--- src/rtl/receptor_serial_pkg.sv ---
// Shared definitions for the serial receiver: FSM state codes, frame constants
// and the idle line level.
package receptor_serial_pkg;

  typedef logic [2:0] estado_rx_t;

  localparam estado_rx_t OCIOSO       = 3'd0;
  localparam estado_rx_t INICIO       = 3'd1;
  localparam estado_rx_t DADOS        = 3'd2;
  localparam estado_rx_t PARIDADE     = 3'd3;
  localparam estado_rx_t PARADA       = 3'd4;
  localparam estado_rx_t ESPERA_LINHA = 3'd5;

  localparam int   BITS_DADO    = 8;
  localparam int   BITS_QUADRO  = 11;
  localparam logic NIVEL_OCIOSO = 1'b1;

  // Odd number of ones across data plus parity means an even-parity violation.
  function automatic logic paridade_impar(input logic [BITS_DADO:0] quadro);
    return ^quadro;
  endfunction

endpackage

--- src/rtl/sincronizador_2ff.sv ---
// Two-flop synchronizer for the asynchronous rx line; resets to the idle level.
module sincronizador_2ff
  import receptor_serial_pkg::*;
(
  input  logic clk,
  input  logic rst,
  input  logic d,
  output logic q
);

  logic meta_p0;

  always_ff @(posedge clk) begin
    if (rst) begin
      meta_p0 <= NIVEL_OCIOSO;
      q       <= NIVEL_OCIOSO;
    end else begin
      meta_p0 <= d;
      q       <= meta_p0;
    end
  end

endmodule

--- src/rtl/receptor_serial.sv ---
// 8E1-style serial receiver: start, 8 data bits LSB first, even parity, stop.
// Define RECEPTOR_PARIDADE_EN to add the erro_paridade output.
module receptor_serial
  import receptor_serial_pkg::*;
#(
  parameter int CLKS_POR_BIT = 16
) (
  input  logic                 clk,
  input  logic                 rst,
  input  logic                 rx,
  output logic [BITS_DADO:0]   dado,
  output logic                 valido,
`ifdef RECEPTOR_PARIDADE_EN
  output logic                 erro_paridade,
`endif
  output logic                 erro_quadro
);

  localparam int                CNT_W    = $clog2(CLKS_POR_BIT);
  localparam logic [CNT_W-1:0]  CNT_MAX  = CNT_W'(CLKS_POR_BIT - 1);
  localparam logic [CNT_W-1:0]  CNT_MEIO = CNT_W'(CLKS_POR_BIT / 2 - 1);
  localparam logic [2:0]        IDX_FIM  = 3'(BITS_DADO - 1);

  logic                 rx_s;
  estado_rx_t           estado;
  logic [CNT_W-1:0]     cnt;
  logic [2:0]           idx;
  logic [BITS_DADO-1:0] sr;
  logic                 par_bit;

  sincronizador_2ff u_sinc (
    .clk (clk),
    .rst (rst),
    .d   (rx),
    .q   (rx_s)
  );

  always_ff @(posedge clk) begin
    if (rst) begin
      estado        <= OCIOSO;
      cnt           <= '0;
      idx           <= '0;
      dado          <= '0;
      valido        <= 1'b0;
      erro_quadro   <= 1'b0;
`ifdef RECEPTOR_PARIDADE_EN
      erro_paridade <= 1'b0;
`endif
    end else begin
      valido        <= 1'b0;
      erro_quadro   <= 1'b0;
`ifdef RECEPTOR_PARIDADE_EN
      erro_paridade <= 1'b0;
`endif
      case (estado)
        OCIOSO: begin
          cnt <= '0;
          if (!rx_s) begin
            estado <= INICIO;
            idx    <= '0;
          end
        end
        // Half a bit in, a high line means the falling edge was only a glitch.
        INICIO: begin
          if (cnt == CNT_MEIO) begin
            cnt    <= '0;
            estado <= rx_s ? OCIOSO : DADOS;
          end else begin
            cnt <= cnt + 1'b1;
          end
        end
        DADOS: begin
          if (cnt == CNT_MAX) begin
            cnt <= '0;
            sr  <= {rx_s, sr[BITS_DADO-1:1]};
            idx <= idx + 3'd1;
            if (idx == IDX_FIM) estado <= PARIDADE;
          end else begin
            cnt <= cnt + 1'b1;
          end
        end
        PARIDADE: begin
          if (cnt == CNT_MAX) begin
            cnt     <= '0;
            par_bit <= rx_s;
            estado  <= PARADA;
          end else begin
            cnt <= cnt + 1'b1;
          end
        end
        // A low stop bit leaves dado untouched and waits for the line to idle.
        PARADA: begin
          if (cnt == CNT_MAX) begin
            cnt <= '0;
            if (rx_s) begin
              dado   <= {par_bit, sr};
              valido <= 1'b1;
`ifdef RECEPTOR_PARIDADE_EN
              erro_paridade <= paridade_impar({par_bit, sr});
`endif
              estado <= OCIOSO;
            end else begin
              erro_quadro <= 1'b1;
              estado      <= ESPERA_LINHA;
            end
          end else begin
            cnt <= cnt + 1'b1;
          end
        end
        ESPERA_LINHA: begin
          cnt <= '0;
          if (rx_s) estado <= OCIOSO;
        end
        default: begin
          cnt    <= '0;
          estado <= OCIOSO;
        end
      endcase
    end
  end

endmodule
--- config.mk ---
export PLATFORM = ihp-sg13g2
export DESIGN_NAME = receptor_serial
export DESIGN_NICKNAME = d
export VERILOG_FILES = /design/src/rtl/receptor_serial_pkg.sv /design/src/rtl/sincronizador_2ff.sv /design/src/rtl/receptor_serial.sv
export SDC_FILE = /design/constraint.sdc
export NUM_CORES = 1
export LEC_CHECK = 0
export ABC_AREA = 0
export BUFFER_PORTS_ARGS = -buffer_cell sg13g2_buf_2
export CAP_MARGIN = 40
export CORE_AREA = 24 24 130 133
export CTS_CLUSTER_DIAMETER = 40
export DETAILED_ROUTE_END_ITERATION = 6
export DIE_AREA = 0 0 154 157
export SLEW_MARGIN = 30
export SYNTH_ARGS = -nofsm -noshare
export SYNTH_HDL_FRONTEND = slang
export SYNTH_SLANG_ARGS = --single-unit
--- constraint.sdc ---
create_clock -name clk -period 1.5 [get_ports clk]
set_input_delay 0.15 -clock clk [delete_from_list [all_inputs] [get_ports clk]]
set_output_delay 0.15 -clock clk [all_outputs]
set_load 0.01 [all_outputs]
==> qor.csv, run 1 <==
stage,metric,value,unit
placement,placed cell areas,3060,um^2
yosys,"count leader, synth",dfrbpq_1,
die,Die H,157,um
outcome,outcome,finished clean,
clocking,Num CTS Buffers,9,
hold_path,worst min-delay path class,in2reg,
clocking,hold buffers post-CTS,0,
yosys,Yosys cell types,26,
placement,PortBufs,13,
grt,vias in the first global route,1118,
clocking,clock sink total,32,
die,# Taps,0,
clocking,worst-skew pair later-pin latency,230,ps
die,die area,24200,um^2
layout,Layout Nets,210,
timing,Worst Tran Pin Value,204,ps
routing,post-route ant nets,0,
die,I/O pins,14,
clocking,root buf cell,buf_4,
routing,drt via density,5.40,
yosys,register bit total from synthesis,32,
setup_path,CP startpoint kind,flop,
power_and_ir_drop,Leakage,503,nW
setup_path,Max stage delay on crit path,250,ps
timing,max-fanout violation count,0,
clocking,Post-CTS Setup Inserts,0,
yosys,post-synthesis sequential area ratio,0.571,
yosys,Yosys Warn Count,1,
timing,Max Freq,0.897,GHz
layout,Fill cells,774,
timing,Final TNS setup,0,ps
yosys,cell count after synthesis,152,
grt,largest net degree at the start of global routing,9,
power_and_ir_drop,Max IR drop VDD,0.00698,V
layout,Area Growth Syn to Fin,16.2,%
setup_path,biggest fanout along the worst timing path,7,
yosys,Yosys top cell by area,dfrbpq_1,
clocking,clk slew on worst S/H paths,40,ps
yosys,Mean Syn Cell Area,18.1,um^2
routing,DR DRC count,0,
timing,final setup fails,0,
setup_path,CP bufs+invs,1,
routing,routed wire length,3990,um
setup_path,CP Capture Type,flop,
setup_path,Setup CP Type,reg2reg,
grt,initial antenna violation count,0,
setup_path,CP required,1610,ps
layout,ANT cells,0,
timing,fin crit share,0.743,
routing,drt pass-1 iters,4,
grt,GR Overflow Total,0,
timing,final setup skew,5.26,ps
clocking,clk buf depth,2,
timing,Slew HR,0.919,
setup_path,"Largest delay share family, worst path",simple AND/OR/NAND/NOR gates,
clocking,CTS HTree Levels,3,
routing,drt wl/cell,19.5,um
power_and_ir_drop,pwr dens,500,nW/um^2
yosys,Syn Std Cell Area,2750,um^2
timing,unrepaired setup endpoints after global routing,no,
routing,DRT iter0 DRCs,44,
die,Core Area,11200,um^2
die,DIE WIDTH,154,um
grt,first-pass GRT wire length,6510,um
routing,vias post-DR,1106,
yosys,Synth Flop Type,dfrbpq_1,
timing,Final Critical Period,1110,ps
grt,Global Route Usage Sum,0.0248,
die,# rows,28,
layout,fin area,3190,um^2
placement,HPWL Detailed,2990,um
yosys,commonest cells in the netlist,"dfrbpq_1, nand2_1, a21oi_1",
yosys,Synth top area share,0.571,
setup_path,CP max-delay cell,dfrbpq_1,
clocking,post-CTS sizing,0,
setup_path,crit-path cells,and4_1 > buf_1 > nand4_1 > a21oi_1 > mux2_1,
yosys,Area contributors post-synth,"dfrbpq_1, mux2_1, nand2_1",
power_and_ir_drop,total power,1.60,mW
timing,Final Max Slew Viols,0,
timing,Final Hold Violating Endpoints,0,
layout,layout cell share with drive strength beyond 1,0.127,
setup_path,"Data arrival, critical path",1220,ps
layout,fin util,0.286,
placement,GPL Wtd Cong,0.490,
clocking,CTS tree,built,
die,Initial Util,0.246,
run,MaxCap Viol Count,0,
==> cells in the final DEF (no fill, tap or decap), drive strengths merged <==
master | Yosys | final
nor4 | 3 | 3
a22oi | 2 | 2
nor2b | 1 | 1
a21oi | 19 | 19
and4 | 4 | 4
dfrbpq | 32 | 32
nand4 | 4 | 4
nand2 | 24 | 24
and3 | 1 | 1
nand3 | 3 | 3
xnor2 | 2 | 2
and2 | 2 | 2
mux2 | 11 | 11
nor3 | 4 | 4
nor2 | 12 | 12
or3 | 1 | 1
or2 | 3 | 3
o21ai | 5 | 5
tiehi | 1 | 32
xor2 | 1 | 1
inv | 7 | 7
buf | 10 | 32
==> stage by stage <==
stage                     hold slack, ps  std cells  worst slack [ps]
after floorplan                      255        183               448
after global placement               270        196               391
after detailed placement             278        196               391
after CTS                           95.8        205               374
after global routing                93.3        205               262
final                               98.1        205               386
==> power breakdown <==
part,internal (mW),switching (mW)
Combinational,0.00641,0.0212
Sequential,1.15,0.00164
Clock,0.219,0.196
==> layer usage <==
metal | routed length (um) | track usage
Metal3 | 1890 | 0.0403
Metal4 | 79 | 0
Metal2 | 2020 | 0.0613
Metal5 | 0 | 0
==> final timing paths <==
kind	from	endpoint	slack [ps]	cells after the start
max	cnt[3]	estado[0]	390	5
min	rx	u_sinc.meta_p0	100	2
max reg2reg	cnt[3]	estado[0]	390	5
min reg2reg	u_sinc.meta_p0	u_sinc.q	290	1
==> kinds of logic after synthesis <==
family,synth area share
AO/OA/AOI/OAI,0.0872
XOR/XNOR,0.0159
buffers and inverters,0.0515
flip-flops,0.571
multiplexers,0.0727
other,0.00264
AND/OR/NAND/NOR,0.199
==> state kept, by name, summed over array words and instances (netlist names) <==
signal,flops
cnt,4
dado,9
erro_quadro,1
estado,3
idx,3
par_bit,1
sr,8
u_sinc.meta_p0,1
u_sinc.q,1
valido,1
==> cell type report <==
class / instances / area, um^2 / share of cell area
tie: 32 / 232 / 0.0728
sequential: 32 / 1570 / 0.491
timing repair buffer: 23 / 192 / 0.0603
inverter: 7 / 38.1 / 0.0119
clock buffer: 9 / 131 / 0.0409
multi-input combinational: 102 / 1030 / 0.323
Power figures use the tool's default switching activity.
==> inputs of run 2 (changes only) <==
- clock period: 1.5 -> 0.9 ns (I/O delays scaled with it)
==> run 2 against run 1 <==
Net effect:
- largest power group unchanged
- wire length increased by 16%
- die area did not move
- combinational power is 100% higher
- critical path depth stayed put
- the flow now finishes with violations (setup timing)
- fmax is 18% higher
- power up 74%
==> qor.csv, run 2 (synthesized netlist as in run 1, its figures left out) <==
stage,metric,value,unit,change
outcome,outcome,"finished, violations left",,
outcome,failing checks,setup timing,,
clocking,clk slew on worst S/H paths,40,ps,about the same
die,Die H,157,um,unchanged
grt,largest net degree at the start of global routing,9,,unchanged
setup_path,CP bufs+invs,1,,unchanged
run,MaxCap Viol Count,0,,unchanged
routing,routed wire length,4630,um,+16%
placement,GPL Wtd Cong,0.498,,+1.6%
layout,layout cell share with drive strength beyond 1,0.271,,+0.144
setup_path,Setup CP Type,reg2reg,,
grt,first-pass GRT wire length,7340,um,+13%
timing,fin worst setup slack,-44.8,ps,-430 ps
routing,DR WL Metal3,2040,um,+8.3%
timing,Final Critical Period,945,ps,-170 ps
setup_path,Max stage delay on crit path,210,ps,-40 ps
timing,Final Max Slew Viols,0,,unchanged
clocking,worst-skew pair later-pin latency,220,ps,about the same
routing,drt wl/cell,19.6,um,+0.78%
routing,Metal2 wire length,2580,um,+28%
routing,vias post-DR,1181,,+6.8%
power_and_ir_drop,total power,2.78,mW,+74%
timing,max-fanout violation count,0,,unchanged
setup_path,R2R Path Start,cnt[3],,
layout,ANT cells,0,,unchanged
timing,Max Freq,1.06,GHz,+18%
power_and_ir_drop,pwr dens,773,nW/um^2,+55%
clocking,CTS tree,built,,
placement,placed cell areas,3290,um^2,+7.5%
hold_path,worst min-delay path class,in2reg,,
hold_path,Worst Min Path Start,rx,,
layout,"most common cell after layout, fill and taps aside",tiehi,,
grt,GR Overflow Total,0,,unchanged
setup_path,"Data arrival, critical path",1040,ps,-180 ps
layout,most frequent cells in the layout,"tiehi, buf_1, dfrbpq_1, buf_2, nand2_1",,
routing,drt via density,5.00,,-7.2%
timing,final setup fails,21,,+21
placement,cell count after placement,215,,+9.7%
layout,Fill cells,751,,-3.0%
setup_path,"Largest delay share family, worst path",simple AND/OR/NAND/NOR gates,,
routing,max layer used,Metal4,,
die,# Taps,0,,unchanged
clocking,hold buffers post-CTS,0,,unchanged
layout,max reg flops,9,,unchanged
routing,DRT iter0 DRCs,41,,-6.8%
timing,fin crit share,1.05,,+0.307
routing,post-route ant nets,0,,unchanged
setup_path,CP Capture Type,flop,,
routing,DR DRC count,0,,unchanged
layout,register bank with the most flops,dado,,
setup_path,crit-path cells,and4_2 > and4_1 > buf_8 > nand2_2 > a21oi_2,,
clocking,clk buf depth,2,,unchanged
layout,Layout Nets,234,,+11%
setup_path,beginning of the critical path,cnt[3],,
layout,fin area,3600,um^2,+13%
routing,DR WL Metal4,2,um,-97%
setup_path,CP required,990,ps,-620 ps
die,die area,24200,um^2,unchanged
timing,hold slack,32.2,ps,-65.9 ps
clocking,Num CTS Buffers,9,,unchanged
timing,Final TNS setup,-545,ps,-545 ps
setup_path,CP startpoint kind,flop,,
setup_path,biggest fanout along the worst timing path,8,,+1
timing,unrepaired setup endpoints after global routing,yes,,
layout,Area Growth Syn to Fin,31.1,%,
timing,Slew HR,0.908,,-0.0111
die,# rows,28,,unchanged
grt,initial antenna violation count,0,,unchanged
clocking,CTS HTree Levels,3,,unchanged
timing,Final Hold Violating Endpoints,0,,unchanged
grt,Global Route Usage Sum,0.0280,,+0.00324
clocking,root buf cell,buf_4,,
routing,drt pass-1 iters,3,,-1
timing,Worst Tran Pin Value,231,ps,+27.7 ps
die,Initial Util,0.246,,unchanged
die,DIE WIDTH,154,um,unchanged
setup_path,CP max-delay cell,and4_2,,
clocking,clock sink total,32,,unchanged
timing,final setup skew,6.19,ps,+0.935 ps
power_and_ir_drop,Max IR drop VDD,0.00876,V,+25%
grt,vias in the first global route,1222,,+9.3%
placement,HPWL Detailed,3400,um,+14%
layout,Regs by FF count,"dado: 9 flops, sr: 8 flops, cnt: 4 flops",,
placement,PortBufs,13,,unchanged
die,I/O pins,14,,unchanged
layout,final std cells w/o fill,236,,+15%
power_and_ir_drop,Leakage,485,nW,-3.6%
die,Core Area,11200,um^2,unchanged
-- run 2: layer usage --
layer / global-route usage / vias to the layer above
Metal5: 0 / -
Metal4: 0 / 0
Metal3: 0.0457 / 2
Metal2: 0.0692 / 497
Metal1: - / 682
-- run 2: repair_timing --
action	CTS	global route
hold endpoints to repair	0	0
setup endpoints to repair	27	29
pin swaps	4	11
setup buffers	1	4
gates resized for setup	8	12
-- run 2: through the flow --
stage / setup WS (ps) / utilization
final: -44.8 / 0.322
after global routing: -114 / 0.322
after CTS: -49.6 / 0.315
after detailed placement: -55.5 / 0.294
after global placement: -38.2 / 0.294
after floorplan: -103 / -
-- run 2: cell type report --
cell class                      count  area [um^2]  area share
Multi-Input combinational cell    102         1130       0.314
Sequential cell                    32         1580       0.439
Inverter                            7         38.1      0.0106
Timing Repair Buffer               47          437       0.121
Clock buffer                       16          181      0.0504
Tie cell                           32          232      0.0645
-- run 2: report_power, final --
part           switching (mW)  total [mW]  internal, mW
clock network           0.352       0.805         0.452
logic                  0.0398      0.0552        0.0153
registers             0.00385        1.92          1.92
-- run 2: worst paths after layout --
path	endpoint	slack [ps]	cells after the start
worst min-delay path	u_sinc.meta_p0	30	2
worst max register to register	dado[1]	-40	5
worst min register to register	u_sinc.q	300	1
worst max-delay path	dado[1]	-40	5
==> inputs of run 3 (changes only) <==
- BUFFER_PORTS_ARGS: -buffer_cell sg13g2_buf_2 -> unset
- DONT_BUFFER_PORTS: unset -> 1
==> run 3 against run 2 <==
Net effect:
- the flow finishes with violations (hold timing, setup timing)
- non-clock buffer count down 15
- critical path depth did not move
- global-route usage is 0.071 points lower
- sequential share of layout area is 1.2 points higher
- flip-flop and latch count stayed put
- hold slack got worse by 110 ps
- final cell count fell by 6.4%
- largest power group unchanged
==> qor.csv, run 3 (synthesized netlist as in run 1, its figures left out) <==
stage,metric,value,unit,change
timing,hold slack,-82.1,ps,-114 ps
hold_path,Worst Min Path Start,rst,,
layout,"most common cell after layout, fill and taps aside",tiehi,,
placement,pre-CTS setup slack,-72.8,ps,-17.2 ps
routing,DR DRC count,0,,unchanged
layout,Area Growth Syn to Fin,27.6,%,
layout,Layout Nets,219,,-6.4%
setup_path,Setup CP Type,reg2reg,,
timing,Slew HR,0.924,,+0.0165
run,MaxCap Viol Count,0,,unchanged
timing,fin worst setup slack,-36.8,ps,+8.03 ps
die,die area,24200,um^2,unchanged
layout,layout cell share with drive strength beyond 1,0.244,,-0.0268
clocking,Num CTS Buffers,9,,unchanged
layout,ANT cells,0,,unchanged
die,# Taps,0,,unchanged
timing,Max Freq,1.07,GHz,+0.86%
grt,largest net degree at the start of global routing,23,,+14
timing,Final Hold Violating Endpoints,17,,+17
setup_path,CP Capture Type,flop,,
routing,post-route ant nets,0,,unchanged
setup_path,FF-to-FF End,dado[1],,
hold_path,hold path depth,1,,-1
placement,PortBufs,0,,-13
layout,most frequent cells in the layout,"tiehi, buf_1, dfrbpq_1, nand2_1",,
die,Core Area,11200,um^2,unchanged
placement,GPL Wtd Cong,0.499,,+0.28%
setup_path,biggest fanout along the worst timing path,8,,unchanged
timing,max-fanout violation count,0,,unchanged
timing,final setup skew,6.26,ps,+0.0630 ps
clocking,root buf cell,buf_4,,
setup_path,R2R setup slack,-40,ps,about the same
layout,fin util,0.314,,-0.00860
grt,vias in the first global route,1206,,-1.3%
die,I/O pins,14,,unchanged
layout,final std cells w/o fill,221,,-6.4%
routing,drt pass-1 iters,4,,+1
layout,max reg flops,9,,unchanged
timing,fin crit share,1.04,,-0.00892
timing,Final Max Slew Viols,0,,unchanged
power_and_ir_drop,Max IR drop VDD,0.00416,V,-53%
routing,drt wl/cell,20.1,um,+2.5%
outcome,outcome,"finished, violations left",,
layout,Regs by FF count,"dado: 9 flops, sr: 8 flops, cnt: 4 flops",,
routing,DRT iter0 DRCs,41,,unchanged
power_and_ir_drop,pwr dens,791,nW/um^2,+2.2%
die,Initial Util,0.246,,unchanged
layout,register bank with the most flops,dado,,
grt,first-pass GRT wire length,7180,um,-2.3%
layout,fin area,3510,um^2,-2.7%
power_and_ir_drop,total power,2.77,mW,-0.48%
grt,GR Overflow Total,0,,unchanged
setup_path,"Data arrival, critical path",1040,ps,about the same
clocking,clk slew on worst S/H paths,40,ps,about the same
placement,HPWL Detailed,3260,um,-4.2%
die,Die H,157,um,unchanged
die,DIE WIDTH,154,um,unchanged
power_and_ir_drop,Leakage,492,nW,+1.5%
timing,unrepaired setup endpoints after global routing,yes,,
timing,Worst Tran Pin Value,190,ps,-41.4 ps
clocking,CTS HTree Levels,3,,unchanged
clocking,clk buf depth,2,,unchanged
hold_path,worst min-delay path class,in2reg,,
setup_path,CP required,1000,ps,about the same
routing,routed wire length,4440,um,-4.0%
setup_path,R2R Path Start,cnt[3],,
setup_path,CP startpoint kind,flop,,
hold_path,Hold Path Sink,dado[7],,
routing,drt via density,5.13,,+2.4%
grt,Global Route Usage Sum,0.0273,,-0.000705
clocking,CTS tree,built,,
setup_path,Register-to-Register Path Depth,5,,unchanged
routing,vias post-DR,1133,,-4.1%
die,# rows,28,,unchanged
clocking,clock sink total,32,,unchanged
timing,Final TNS setup,-449,ps,+95.7 ps
timing,final setup fails,19,,-9.5%
placement,placed cell areas,3140,um^2,-4.6%
clocking,hold buffers post-CTS,3,,+3
outcome,failing checks,"hold timing, setup timing",,
grt,initial antenna violation count,0,,unchanged
placement,cell count after placement,198,,-7.9%
timing,Final Critical Period,937,ps,-8.03 ps
clocking,worst-skew pair later-pin latency,220,ps,about the same
==> run 3: worst max-delay path by stage <==
stage | start | endpoint | slack, ps
2_1_floorplan | cnt[1] | sr[7] | -100
3_3_place_gp | cnt[3] | estado[0] | -30
3_5_place_dp | cnt[3] | estado[0] | -70
4_1_cts | cnt[1] | idx[1] | -30
5_1_grt | cnt[3] | dado[8] | -100
6_report | cnt[3] | dado[1] | -40
==> run 3: repair_timing <==
item / CTS / global route
setup buffers: 2 / 3
setup endpoints to repair: 25 / 28
gates resized for setup: 12 / 13
pin swaps: 16 / 9
gates cloned: 0 / 0
endpoints found under the hold margin: 19 / 17
==> run 3: cell type report <==
type                    instances  area, um^2
multi-input cells             102        1140
inverters                       7        38.1
fillers                       748        7670
repair buffers                 32         334
flip-flops and latches         32        1580
tie cells                      32         232
clock buffers                  16         181
==> run 3: report_power, final <==
part           internal [mW]  switching (mW)
clock                  0.452           0.351
combinational         0.0160          0.0275
sequential              1.92         0.00374
total                   2.39           0.382
==> run 3: critical path, stage by stage (launching register included) <==
cell      delay [ps]
dfrbpq_2         190
and4_2           220
and4_1           200
buf_8            100
nand2_2           50
a21oi_2           50
==> run 3: per-layer routing <==
layer | routed length (um) | track usage | up-vias
Metal1 | - | - | 643
Metal3 | 2030 | 0.0473 | 20
Metal5 | 0 | 0 | -
Metal2 | 2340 | 0.0638 | 470
Metal4 | 82 | 0 | 0
